<file path="src/rtl/multicycle_ctrl.sv">
// Multicycle control FSM for the 16-bit MIPS-style datapath.
// Sequences fetch/decode/execute/memory/writeback one phase per cycle, handshakes
// with the shared memory port, faults on a stalled bus and counts retired instructions.
module multicycle_ctrl #(
    parameter int unsigned MEM_TIMEOUT = 255,
    parameter int unsigned COUNT_WIDTH = 16
) (
    input  logic                   clk,
    input  logic                   reset,
    input  logic [15:0]            instruction,
    input  logic                   zero,
    input  logic                   memReady,
    output logic                   regWrite,
    output logic [1:0]             regDst,
    output logic [1:0]             memToReg,
    output logic [1:0]             jump,
    output logic [1:0]             aluSrc,
    output logic                   pcSrc,
    output logic [2:0]             aluCtrl,
    output logic                   irWrite,
    output logic                   pcEn,
    output logic                   memReq,
    output logic                   memWe,
    output logic                   halted,
    output logic                   illegal,
    output logic                   busErr,
    output logic [COUNT_WIDTH-1:0] instrCount
);

    localparam logic [3:0] OP_R    = 4'h0;
    localparam logic [3:0] OP_ADDI = 4'h1;
    localparam logic [3:0] OP_LW   = 4'h2;
    localparam logic [3:0] OP_SW   = 4'h3;
    localparam logic [3:0] OP_BEQ  = 4'h4;
    localparam logic [3:0] OP_J    = 4'h5;
    localparam logic [3:0] OP_JAL  = 4'h6;
    localparam logic [3:0] OP_HALT = 4'hF;

    // Last wait-counter value at which a still-missing memReady becomes a fault.
    localparam logic [15:0] WAIT_LAST = 16'(MEM_TIMEOUT - 1);

    typedef enum logic [2:0] {
        S_FETCH, S_DECODE, S_EXEC, S_MEM, S_WB, S_HALT, S_ILLEGAL, S_FAULT
    } state_t;

    state_t                 r_state;
    logic [15:0]            r_wait;
    logic [COUNT_WIDTH-1:0] r_count;

    logic [3:0] w_op;
    logic [2:0] w_funct;
    logic       w_legal;
    logic       w_timeout;
    logic       w_unused_fields;

    assign w_op            = instruction[15:12];
    assign w_funct         = instruction[2:0];
    assign w_unused_fields = ^instruction[11:3];
    // Only opcodes 0..6 are executable; R-type additionally needs funct 0..4.
    assign w_legal   = (w_op <= OP_JAL) && ((w_op != OP_R) || (w_funct <= 3'd4));
    // Raised on the last permitted stall cycle; a same-cycle memReady wins.
    assign w_timeout = (r_state == S_FETCH || r_state == S_MEM) && !memReady
                       && (r_wait == WAIT_LAST);

    // State sequencing, bus-wait counter and retire counter.
    always_ff @(posedge clk) begin
        if (!reset) begin
            r_state <= S_FETCH;
            r_wait  <= '0;
            r_count <= '0;
        end else begin
            case (r_state)
                S_FETCH, S_MEM: begin
                    if (memReady) begin
                        r_wait <= '0;
                        if (r_state == S_FETCH) begin
                            r_state <= S_DECODE;
                        end else if (w_op == OP_LW) begin
                            r_state <= S_WB;
                        end else begin
                            r_state <= S_FETCH;
                            r_count <= r_count + COUNT_WIDTH'(1);
                        end
                    end else if (w_timeout) begin
                        r_state <= S_FAULT;
                    end else begin
                        r_wait <= r_wait + 16'd1;
                    end
                end
                S_DECODE: begin
                    if (w_op == OP_HALT)  r_state <= S_HALT;
                    else if (!w_legal)    r_state <= S_ILLEGAL;
                    else                  r_state <= S_EXEC;
                end
                S_EXEC: begin
                    r_wait <= '0;
                    case (w_op)
                        OP_R, OP_ADDI: r_state <= S_WB;
                        OP_LW, OP_SW:  r_state <= S_MEM;
                        default: begin
                            r_state <= S_FETCH;
                            r_count <= r_count + COUNT_WIDTH'(1);
                        end
                    endcase
                end
                S_WB: begin
                    r_wait  <= '0;
                    r_state <= S_FETCH;
                    r_count <= r_count + COUNT_WIDTH'(1);
                end
                default: r_state <= r_state;
            endcase
        end
    end

    // Control decode from the current phase and the instruction; silent while reset is held.
    always_comb begin
        regWrite = 1'b0;
        regDst   = 2'b00;
        memToReg = 2'b00;
        jump     = 2'b00;
        aluSrc   = 2'b00;
        pcSrc    = 1'b0;
        aluCtrl  = 3'b000;
        irWrite  = 1'b0;
        pcEn     = 1'b0;
        memReq   = 1'b0;
        memWe    = 1'b0;
        halted   = 1'b0;
        illegal  = 1'b0;
        busErr   = 1'b0;
        if (reset) begin
            aluCtrl = 3'b010;
            case (r_state)
                S_FETCH: begin
                    memReq  = 1'b1;
                    irWrite = memReady;
                    pcEn    = memReady;
                end
                S_EXEC: begin
                    case (w_op)
                        OP_R: begin
                            case (w_funct)
                                3'd1:    aluCtrl = 3'b110;
                                3'd2:    aluCtrl = 3'b000;
                                3'd3:    aluCtrl = 3'b001;
                                3'd4:    aluCtrl = 3'b111;
                                default: aluCtrl = 3'b010;
                            endcase
                        end
                        OP_ADDI, OP_LW, OP_SW: aluSrc = 2'b01;
                        OP_BEQ: begin
                            aluCtrl = 3'b110;
                            pcSrc   = 1'b1;
                            pcEn    = zero;
                        end
                        OP_J: begin
                            jump = 2'b01;
                            pcEn = 1'b1;
                        end
                        OP_JAL: begin
                            jump     = 2'b01;
                            pcEn     = 1'b1;
                            regWrite = 1'b1;
                            regDst   = 2'b10;
                            memToReg = 2'b10;
                        end
                        default: ;
                    endcase
                end
                S_MEM: begin
                    // Keep the EXEC address path so the memory address stays stable.
                    memReq = 1'b1;
                    memWe  = (w_op == OP_SW);
                    aluSrc = 2'b01;
                end
                S_WB: begin
                    regWrite = 1'b1;
                    regDst   = (w_op == OP_R)  ? 2'b01 : 2'b00;
                    memToReg = (w_op == OP_LW) ? 2'b01 : 2'b00;
                end
                S_HALT:    halted  = 1'b1;
                S_ILLEGAL: illegal = 1'b1;
                S_FAULT:   busErr  = 1'b1;
                default: ;
            endcase
        end
    end

    assign instrCount = r_count;

endmodule

</file>
<file path="config.mk">
export PLATFORM = asap7
export DESIGN_NAME = multicycle_ctrl
export DESIGN_NICKNAME = d
export VERILOG_FILES = /design/src/rtl/multicycle_ctrl.sv
export SDC_FILE = /design/constraint.sdc
export NUM_CORES = 1
export LEC_CHECK = 0
export BUFFER_PORTS_ARGS = -buffer_cell BUFx2_ASAP7_75t_R
export CORE_MARGIN = 1
export CORE_UTILIZATION = 40
export CORNER = TC
export DETAILED_ROUTE_END_ITERATION = 12
export PLACE_DENSITY = 0.73
export SETUP_SLACK_MARGIN = 5.0
export SKIP_LAST_GASP = 1
export SYNTH_ARGS = -nofsm -noshare
export SYNTH_HDL_FRONTEND = slang
export SYNTH_SLANG_ARGS = --single-unit
</file>
<file path="constraint.sdc">
# times in ps, capacitances in fF
create_clock -name clk -period 670 [get_ports clk]
set_input_delay 33.5 -clock clk [delete_from_list [all_inputs] [get_ports clk]]
set_output_delay 33.5 -clock clk [all_outputs]
set_load 5 [all_outputs]
</file>
* After elaboration in Yosys (flattened, before gate mapping)
Cells that the tools add are included.
Word-level totals: flip-flop bits (word level) 35, input bits 20, output and inout bits 36, word-level logic and storage cells 108
Cells by class: add/sub/neg operators 2, magnitude comparators 2, eq/ne operators 25, muxes and demuxes 54, reductions and logical operators 22
Operator list (number):
- $mux W16 | 6
- $pmux W16 S3 | 1
- $add A16 B1 Y16 const B | 2
- $pmux W16 S2 | 1
- $mux W1 | 25
- $mux W3 | 8
- $pmux W3 S4 | 2
- $eq A16 B8 Y1 const B | 1
- $eq A3 B3 Y1 const B | 5
- $eq A3 B2 Y1 const B | 4
- $eq A4 B3 Y1 const B | 3
- $pmux W3 S2 | 2
- $reduce_or A2 Y1 | 5
- $eq A4 B2 Y1 const B | 2
- $pmux W1 S2 | 4
- $pmux W2 S2 | 2
- $reduce_bool A4 Y1 | 2
- $eq A3 B1 Y1 const B | 2
- $mux W2 | 3
- $ne A2 B2 Y1 const B | 3
- $reduce_and A5 Y1 | 1
- $eq A4 B1 Y1 const B | 1
- $eq A4 B4 Y1 const B | 1
- $le A4 B3 Y1 const B | 1
- other kinds (14) | 18

* Logic depth before layout (Yosys ltp)
Gate-level depths: netlist of run 1.
depth after elaboration 7, gate-level depth with buffers 7, mapped depth without buffers 5

* Worst setup path before layout of run 1
Ideal clock, no wire load.
kind register -> output, start register r_state[1], end output port regWrite, data arrival time 271.5 ps, slack 365.0 ps, stages on the path, launching flop included 7, buffers on the path 1, cell sequence DFFHQNx1 BUFx2 INVx1 AND2x2 AND4x1 AND3x1 AO21x1
On the way: longest elaborated chain between the ends 3
Ends and longest elaborated chain:
- start, declared | RTL line 46 | state_t r_state;
- start signal, assigned | RTL line 111 | default: r_state <= r_state;
- $eq A3 B3 Y1 or $eq A3 B2 Y1 (tied branches) | RTL line 134 | case (r_state)
- $pmux W1 S2 (*) | RTL line 134
- $mux W1 (*) | RTL line 132 | if (reset) begin
- end, declared | RTL line 13 | output logic regWrite,
Every way passes the cells marked *; elsewhere a longest branch is shown, timed or not.

* Final worst setup path of run 1
start register r_state[2], end output port aluSrc[0]
On the way: longest elaborated chain between the ends 3
Ends and longest elaborated chain:
- $eq A3 B2 Y1 | RTL line 134
- $pmux W1 S2 (*) | RTL line 134
- $mux W1 (*) | RTL line 132
- end, declared | RTL line 17 | output logic [1:0] aluSrc,
Marks and branches as above.

==> impl_metrics.env, run 1 <==
export IMPL_cts_buffers=5
export IMPL_ys_types=30
export IMPL_overflow=0
export IMPL_cts_setup_buffers=0
export IMPL_min_from="reset"
export IMPL_gp_congestion=0.543
export IMPL_grt_pass1_wl_um=995
export IMPL_grt_max_degree=32
export IMPL_ys_top_cells_by_count="DFFHQNx1 (35), INVx1 (28), OAI21x1 (25)"
export IMPL_whs_ps=24.4
export IMPL_die_h_um=10.9
export IMPL_clock_latency_ps=53
export IMPL_min_period_over_period_pct=54.9
export IMPL_wl_m4_um=56
export IMPL_grt_pass1_vias=2268
export IMPL_finalNetCount=320
export IMPL_slew_headroom_pct=65.0
export IMPL_core_area_um2=76.5
export IMPL_critPathSlowestCell="DFFHQNx1"
export IMPL_cts_resized=0
export IMPL_synth_compound_area_share_pct=23.6
export IMPL_startpoint="r_state[2]"
export IMPL_synth_comb_area_leader="simple AND/OR/NAND/NOR gates"
export IMPL_setup_viol=0
export IMPL_worstPathMaxFanout=11
export IMPL_power_density_mw_per_mm2=5900
export IMPL_antenna_cells=0
export IMPL_synth_top_cell_by_area="DFFHQNx1"
export IMPL_fin_skew_ps=4.80
export IMPL_hold_violations=0
export IMPL_slew_violations=0
export IMPL_yosysSeqAreaShare_pct=32.1
export IMPL_yosys_top_cells_area="DFFHQNx1 (32%), OAI21x1 (9.2%), OR3x1 (5.8%)"
export IMPL_io_pins=56
export IMPL_synth_simple_area_share_pct=32.5
export IMPL_status="complete, no violations"
export IMPL_hold_class="in2reg"
export IMPL_synth_most_common_cell="DFFHQNx1"
export IMPL_wl_m2_um=234
export IMPL_critPathMaxStageDelay_ps=94
export IMPL_syn_inst=263
export IMPL_drt_initial_drc_count=96
export IMPL_first_pass_iters=3
export IMPL_wl_per_cell_um=1.63
export IMPL_placementRows=32
export IMPL_tightest_slew_ps=112
export IMPL_critPathCaptureType="output port"
export IMPL_synth_xor_area_share_pct=4.04
export IMPL_cts_hold_buf=0
export IMPL_crit_chain="INVx1 -> OR5x1 -> NOR2x1 -> AO21x1 -> AND2x2 -> BUFx2"
export IMPL_vias=2463
export IMPL_fill_cells=400
export IMPL_cts_sinks=35
export IMPL_start_kind="flop"
export IMPL_synth_seq_cells=35
export IMPL_drive_above_1_share_pct=36.5
export IMPL_dp_hpwl_um=445
export IMPL_synth_avg_cell_area_um2=0.121
export IMPL_ys_flop_type="DFFHQNx1"
export IMPL_synthAdderAreaFrac_pct=0
export IMPL_r2r_slack_ps=339
export IMPL_viasPerCell=6.75
export IMPL_r2r_start="r_state[2]"
export IMPL_cp_arrival_ps=334
export IMPL_netlist_area_um2=31.8
export IMPL_initial_core_util_pct=41.5
export IMPL_cp_required_ps=637
export IMPL_drv_cap=0
export IMPL_clk_path_buf_depth=2
export IMPL_cts_tree="built"
export IMPL_cts_root_buffer="BUFx2"
export IMPL_p_leak_nw=33.3
export IMPL_h_tree_depth=2
export IMPL_yosys_warnings=1
export IMPL_route_detailed_drc=0
export IMPL_wl_m3_um=284
export IMPL_drtAntennaViolNets=0
export IMPL_max_freq_mhz=2720
export IMPL_track_usage_pct=6.13
export IMPL_setup_tns_ps=0
export IMPL_wirelength_um=595
export IMPL_syn_to_final_growth_pct=15.9
export IMPL_synthArstFlopShare_pct=0
export IMPL_path_class="reg2out"
export IMPL_die_area_um2=119
export IMPL_post_route_min_period_ps=368
export IMPL_ir_worst_vdd_mv=1.58
export IMPL_clk_pin_slew_ps=35
export IMPL_portBuffers=44
export IMPL_die_w_um=10.9
export IMPL_synth_top_area_share_pct=32.1
export IMPL_rsz0062_at_grt="false"
logic make-up (layout without fill, tap and decap cells):
group,Yosys count,after routing
AND/OR/NAND/NOR,111,111
AO/OA/AOI/OAI,64,64
buffers and inverters,44,81
flip-flops,35,35
XOR/XNOR,8,8
other,1,2
worst max-delay path: cells and delay by family (launching register included):
family | cells | cell delay, ps
DFF | 1 | 94
buffers and inverters | 2 | 74
AOI/OAI and AO/OA | 1 | 17
and+or+nand+nor | 3 | 95
placed cells by master, fill, tap and decap left out, drive strengths merged, types with 2 or more instances in the layout:
master | synthesis | layout
BUF | 16 | 53
DFFHQN | 35 | 35
INV | 28 | 28
OAI21 | 25 | 25
OR3 | 21 | 21
AND3 | 19 | 19
AND2 | 16 | 16
NAND2 | 15 | 15
OA211 | 15 | 15
OR4 | 10 | 10
OR2 | 9 | 9
NOR2 | 8 | 8
AOI21 | 7 | 7
XOR2 | 6 | 6
AO21 | 6 | 6
OA21 | 5 | 5
OR5 | 5 | 5
AND4 | 4 | 4
AND5 | 2 | 2
XNOR2 | 2 | 2
AO32 | 2 | 2
NOR3 | 2 | 2
TIELO | 1 | 2
metrics by stage:
step	instances	worst slack, ps	area, um^2	total power, W	utilization [%]
floorplan	264	365	31.8	0.000163	-
global placement	357	344	35.8	0.000170	46.8
detailed placement	357	341	35.8	0.000171	46.8
CTS	365	301	36.8	0.000218	48.2
global route	365	287	36.8	0.000225	48.2
finish	365	302	36.8	0.000217	48.2
where the power goes:
part | total [W] | internal [W] | switching [W]
Clock | 0.0000494 | 0.0000278 | 0.0000217
Sequential | 0.0000817 | 0.0000698 | 0.0000119
Combinational | 0.0000864 | 0.0000353 | 0.0000510
Total | 0.000217 | 0.000133 | 0.0000846
worst paths after layout:
check	end	cells past startpoint
worst min register to register	instrCount[11]	1
worst max-delay path	aluSrc[0]	6
worst min-delay path	instrCount[13]	3
worst max register to register	instrCount[8]	6
metal layers:
layer	GRT usage, %	share of wire (%)	vias up
M1	-	-	996
M2	13.9	39	1311
M3	11.2	48	132
M4	2.74	9.4	24
M5	2.22	3.4	0
M6	0	0	0
M7	0	0	-
registers in the layout, summed over array words and instances, names as in the netlist:
name / cells
r_state: 3
instrCount: 16
r_wait: 16
cell type report:
| class | instances | area, um^2 | share of cell area, % |
|---|---|---|---|
| flip-flops and latches | 35 | 10.2 | 27.7 |
| multi-input cells | 183 | 19.1 | 51.9 |
| inverters | 28 | 1.22 | 3.32 |
| clock buffers | 8 | 1.04 | 2.81 |
| repair buffers | 45 | 3.30 | 8.94 |
| tie cells | 2 | 0.0875 | 0.237 |
| well taps | 64 | 1.87 | 5.07 |
Power figures use the tool's default switching activity.
==> run 2, diff against run 1 <==
Settings changed: PLACE_DENSITY 0.73 to 0.76.
Clock period 670 ps to 330 ps, I/O delays scaled along.
==> impl_metrics.env, run 2 (synthesis gave the netlist of run 1 again) <==
export IMPL_grt_max_degree=32
export IMPL_route_detailed_drc=0
export IMPL_placementRows=32
export IMPL_cts_root_buffer="BUFx2"
export IMPL_wl_m2_um=236
export IMPL_cp_arrival_ps=296
export IMPL_ir_worst_vdd_mv=4.95
export IMPL_power_density_mw_per_mm2=11400
export IMPL_io_pins=56
export IMPL_wl_m3_um=266
export IMPL_dp_hpwl_um=438
export IMPL_die_w_um=10.9
export IMPL_critPathMaxStageDelay_ps=63
export IMPL_finalNetCount=327
export IMPL_cts_tree="built"
export IMPL_fin_skew_ps=4.15
export IMPL_comb_power_share_pct=47.7
export IMPL_p_int_w=0.000255
export IMPL_clk_pin_slew_ps=32
export IMPL_die_area_um2=119
export IMPL_initial_core_util_pct=41.5
export IMPL_min_period_over_period_pct=94.8
export IMPL_worstPathMaxFanout=10
export IMPL_r2r_slack_ps=32
export IMPL_slew_violations=0
export IMPL_cts_buffers=5
export IMPL_mostFrequentLayoutCells="BUFx2 (50), DFFHQNx1 (34), INVx1 (28)"
export IMPL_setup_slack_ps=17.2
export IMPL_setup_viol=0
export IMPL_r2r_cells=5
export IMPL_drt_initial_drc_count=63
export IMPL_max_freq_mhz=3200
export IMPL_grt_pass1_wl_um=986
export IMPL_cts_hold_buf=0
export IMPL_critPathCaptureType="output port"
export IMPL_h_tree_depth=2
export IMPL_status="complete, no violations"
export IMPL_syn_to_final_growth_pct=17.1
export IMPL_min_from="reset"
export IMPL_tightest_slew_ps=58.5
export IMPL_drive_above_1_share_pct=38.3
export IMPL_p_leak_nw=34.0
export IMPL_grt_pass1_vias=2306
export IMPL_track_usage_pct=6.05
export IMPL_post_route_min_period_ps=313
export IMPL_core_area_um2=76.5
export IMPL_vias=2484
export IMPL_die_h_um=10.9
export IMPL_gp_congestion=0.544
export IMPL_wl_per_cell_um=1.57
export IMPL_wirelength_um=584
export IMPL_cts_sinks=35
export IMPL_slew_headroom_pct=81.7
export IMPL_netSwitchingPower_w=0.000170
export IMPL_rsz0062_at_grt="false"
export IMPL_setup_tns_ps=0
export IMPL_start_kind="flop"
export IMPL_wl_m4_um=64
export IMPL_hold_violations=0
export IMPL_r2r_start="r_wait[9]"
export IMPL_pwr_share_seq_pct=35.9
export IMPL_first_pass_iters=2
export IMPL_path_class="reg2out"
export IMPL_holdPathEnd="instrCount[8]"
export IMPL_critPathSlowestCell="DFFHQNx1"
export IMPL_dp_slack_ps=34.9
export IMPL_clk_path_buf_depth=2
export IMPL_p_clk_share_pct=16.4
export IMPL_utilization_pct=48.6
export IMPL_hold_path_depth=3
export IMPL_worst_r2r_endpoint="r_wait[15]"
export IMPL_clock_latency_ps=52
export IMPL_netSwitchingFraction_pct=40.0
export IMPL_cp_required_ps=314
export IMPL_antenna_cells=0
export IMPL_drtAntennaViolNets=0
export IMPL_hold_class="in2reg"
export IMPL_crit_chain="BUFx6f -> AND2x2 -> AND4x1 -> AND3x1 -> AO21x1 -> BUFx2"
export IMPL_overflow=0
export IMPL_viasPerCell=6.68
export IMPL_final_common_cell="BUFx2"
export IMPL_drv_cap=0
export IMPL_portBuffers=44
## run 2: worst max-delay path, delay by kind of cell (launching register included)
family          cells  cell delay [ps]
flops               1               63
simple gates        3              106
buf+inv             2               53
compound gates      1               19
## run 2: metrics by stage
stage	cell area (um^2)	hold slack, ps	instances	power [W]
CTS	37.1	15.4	371	0.000423
global route	37.2	15.9	372	0.000440
detailed placement	36.3	57.4	362	0.000355
finish	37.2	16.3	372	0.000425
floorplan	31.8	38.5	264	0.000330
global placement	36.3	55.7	362	0.000354
## run 2: cell type report
| cell class | instances | area, um^2 |
|---|---|---|
| tie cells | 2 | 0.0875 |
| multi-input cells | 183 | 19.1 |
| repair buffers | 52 | 4.02 |
| flip-flops and latches | 35 | 10.2 |
| clock buffers | 8 | 0.671 |
| well taps | 64 | 1.87 |
| inverters | 28 | 1.22 |
| fillers | 404 | 39.3 |
## run 2: timing repair
| action | 4_1_cts | 5_1_grt |
|---|---|---|
| setup endpoints to repair | 6 | 1 |
| gates resized for setup | 1 | 1 |
| setup buffers | 1 | 1 |
| pin swaps | 0 | 0 |
## run 2: power by group through the flow
stage               Combinational, W  Clock [W]  Sequential (W)
global route                0.000212  0.0000744        0.000154
finish                      0.000203  0.0000696        0.000153
detailed placement          0.000192          0        0.000162
CTS                         0.000199  0.0000709        0.000153
floorplan                   0.000173          0        0.000158
global placement            0.000192          0        0.000162
## run 2: worst max-delay path by stage
stage | start | end | cells after the start
final | r_state[2] | regWrite | 6
after global routing | r_state[2] | regWrite | 6
after CTS | r_state[2] | regWrite | 6
after floorplan | r_wait[9] | r_wait[15] | 5
after detailed placement | r_wait[9] | r_wait[15] | 5
after global placement | r_wait[9] | r_wait[15] | 5
## run 2: per-layer routing
metal / share of wire [%] / GRT usage, %
M7: 0 / 0
M6: 0 / 0
M2: 40 / 13.9
M4: 11 / 2.94
M3: 46 / 10.7
M5: 2.9 / 2.33
==> run 3, diff against run 2 <==
Settings changed: BUFFER_PORTS_ARGS -buffer_cell BUFx2_ASAP7_75t_R to -buffer_cell BUFx3_ASAP7_75t_R.
==> impl_metrics.env, run 3 (synthesis gave the netlist of run 1 again) <==
export IMPL_antenna_cells=0
export IMPL_h_tree_depth=2
export IMPL_overflow=0
export IMPL_wirelength_um=580
export IMPL_clk_path_buf_depth=2
export IMPL_rsz0062_at_grt="false"
export IMPL_worstPathMaxFanout=10
export IMPL_cts_sinks=35
export IMPL_status="complete, no violations"
export IMPL_fin_skew_ps=5.70
export IMPL_route_detailed_drc=0
export IMPL_cts_tree="built"
export IMPL_dp_hpwl_um=442
export IMPL_wl_m4_um=64
export IMPL_holdPathEnd="instrCount[8]"
export IMPL_r2r_start="r_wait[9]"
export IMPL_grt_max_degree=32
export IMPL_min_from="reset"
export IMPL_whs_ps=14.4
export IMPL_wl_m2_um=232
export IMPL_drt_initial_drc_count=76
export IMPL_hold_violations=0
export IMPL_tightest_slew_ps=59.4
export IMPL_grt_pass1_vias=2285
export IMPL_placementRows=32
export IMPL_drive_above_1_share_pct=38.3
export IMPL_die_w_um=10.9
export IMPL_core_area_um2=76.5
export IMPL_worst_r2r_endpoint="r_wait[15]"
export IMPL_cts_root_buffer="BUFx2"
export IMPL_grt_pass1_wl_um=976
export IMPL_portBuffers=44
export IMPL_drv_cap=0
export IMPL_die_h_um=10.9
export IMPL_cts_buffers=5
export IMPL_mostFrequentLayoutCells="BUFx3 (49), DFFHQNx1 (34), INVx1 (28)"
export IMPL_vias=2458
export IMPL_finalNetCount=327
export IMPL_r2r_cells=5
export IMPL_setup_tns_ps=0
export IMPL_track_usage_pct=6.01
export IMPL_drtAntennaViolNets=0
export IMPL_max_freq_mhz=3220
export IMPL_hold_path_depth=3
export IMPL_gp_congestion=0.546
export IMPL_initial_core_util_pct=41.5
export IMPL_dp_slack_ps=35.3
export IMPL_setup_slack_ps=19.0
export IMPL_cp_arrival_ps=294
export IMPL_ir_worst_vdd_mv=4.01
export IMPL_r2r_slack_ps=33
export IMPL_viasPerCell=6.61
export IMPL_syn_to_final_growth_pct=19.4
export IMPL_hold_class="in2reg"
export IMPL_p_leak_nw=36.6
export IMPL_io_pins=56
export IMPL_die_area_um2=119
export IMPL_path_class="reg2out"
export IMPL_clock_latency_ps=53
export IMPL_highest_layer="M5"
export IMPL_setup_viol=0
export IMPL_start_kind="flop"
export IMPL_power_density_mw_per_mm2=11500
export IMPL_final_common_cell="BUFx3"
export IMPL_slew_violations=0
export IMPL_critPathCaptureType="output port"
export IMPL_post_route_min_period_ps=311
export IMPL_wl_m3_um=266
export IMPL_cp_required_ps=314
export IMPL_clk_pin_slew_ps=34
export IMPL_first_pass_iters=3
export IMPL_slew_headroom_pct=81.4
export IMPL_min_period_over_period_pct=94.2
export IMPL_wl_per_cell_um=1.56
run 3: repair_timing:
action,CTS,global route
endpoints found under the setup margin,2,1
hold endpoints to repair,5,0
hold buffers,1,0
gates resized for setup,1,1
setup buffers,2,0
run 3: final cells by class:
type,count,area (um^2)
fillers,379,38.6
well taps,64,1.87
clock inverters,1,0.0729
inverters,28,1.22
tie cells,2,0.0875
flip-flops and latches,35,10.2
repair buffers,52,4.65
multi-input cells,183,19.1
clock buffers,7,0.685
run 3: worst max-delay path by stage:
| stage | startpoint | end | slack, ps |
|---|---|---|---|
| after global placement | r_wait[9] | r_wait[15] | 37 |
| after CTS | r_state[2] | regWrite | 13 |
| after floorplan | r_wait[9] | r_wait[15] | 33 |
| after global routing | r_state[0] | regWrite | 7 |
| final | r_state[2] | regWrite | 19 |
| after detailed placement | r_wait[9] | r_wait[15] | 35 |
run 3: worst max-delay path: stages, from the launching register on:
cell      delay, ps
DFFHQNx1         63
BUFx6f           26
AND2x2           28
AND4x1           44
AND3x1           35
AO21x1           20
BUFx3            23
run 3: stage by stage:
stage	cells	total power (W)	utilization, %	instance area [um^2]
finish	372	0.000436	49.6	37.9
global route	372	0.000449	49.6	37.9
CTS	372	0.000435	49.5	37.9
detailed placement	361	0.000358	48.2	36.9
global placement	361	0.000357	48.2	36.9
floorplan	264	0.000330	-	31.8
run 3: per-layer routing:
metal  up-vias  global-route usage [%]
M5           0                    2.12
M2        1302                    13.1
M4          19                    3.34
M1        1010                       -
M3         127                    11.1
M7           -                       0
M6           0                       0
run 3: report_power, final:
part / leakage, nW / switching [W] / internal [W] / total [W]
Sequential: 7.74 / 0.0000101 / 0.000142 / 0.000152
Clock: 0.861 / 0.0000423 / 0.0000347 / 0.0000771
Combinational: 28.0 / 0.000120 / 0.0000871 / 0.000207
Total: 36.6 / 0.000172 / 0.000264 / 0.000436
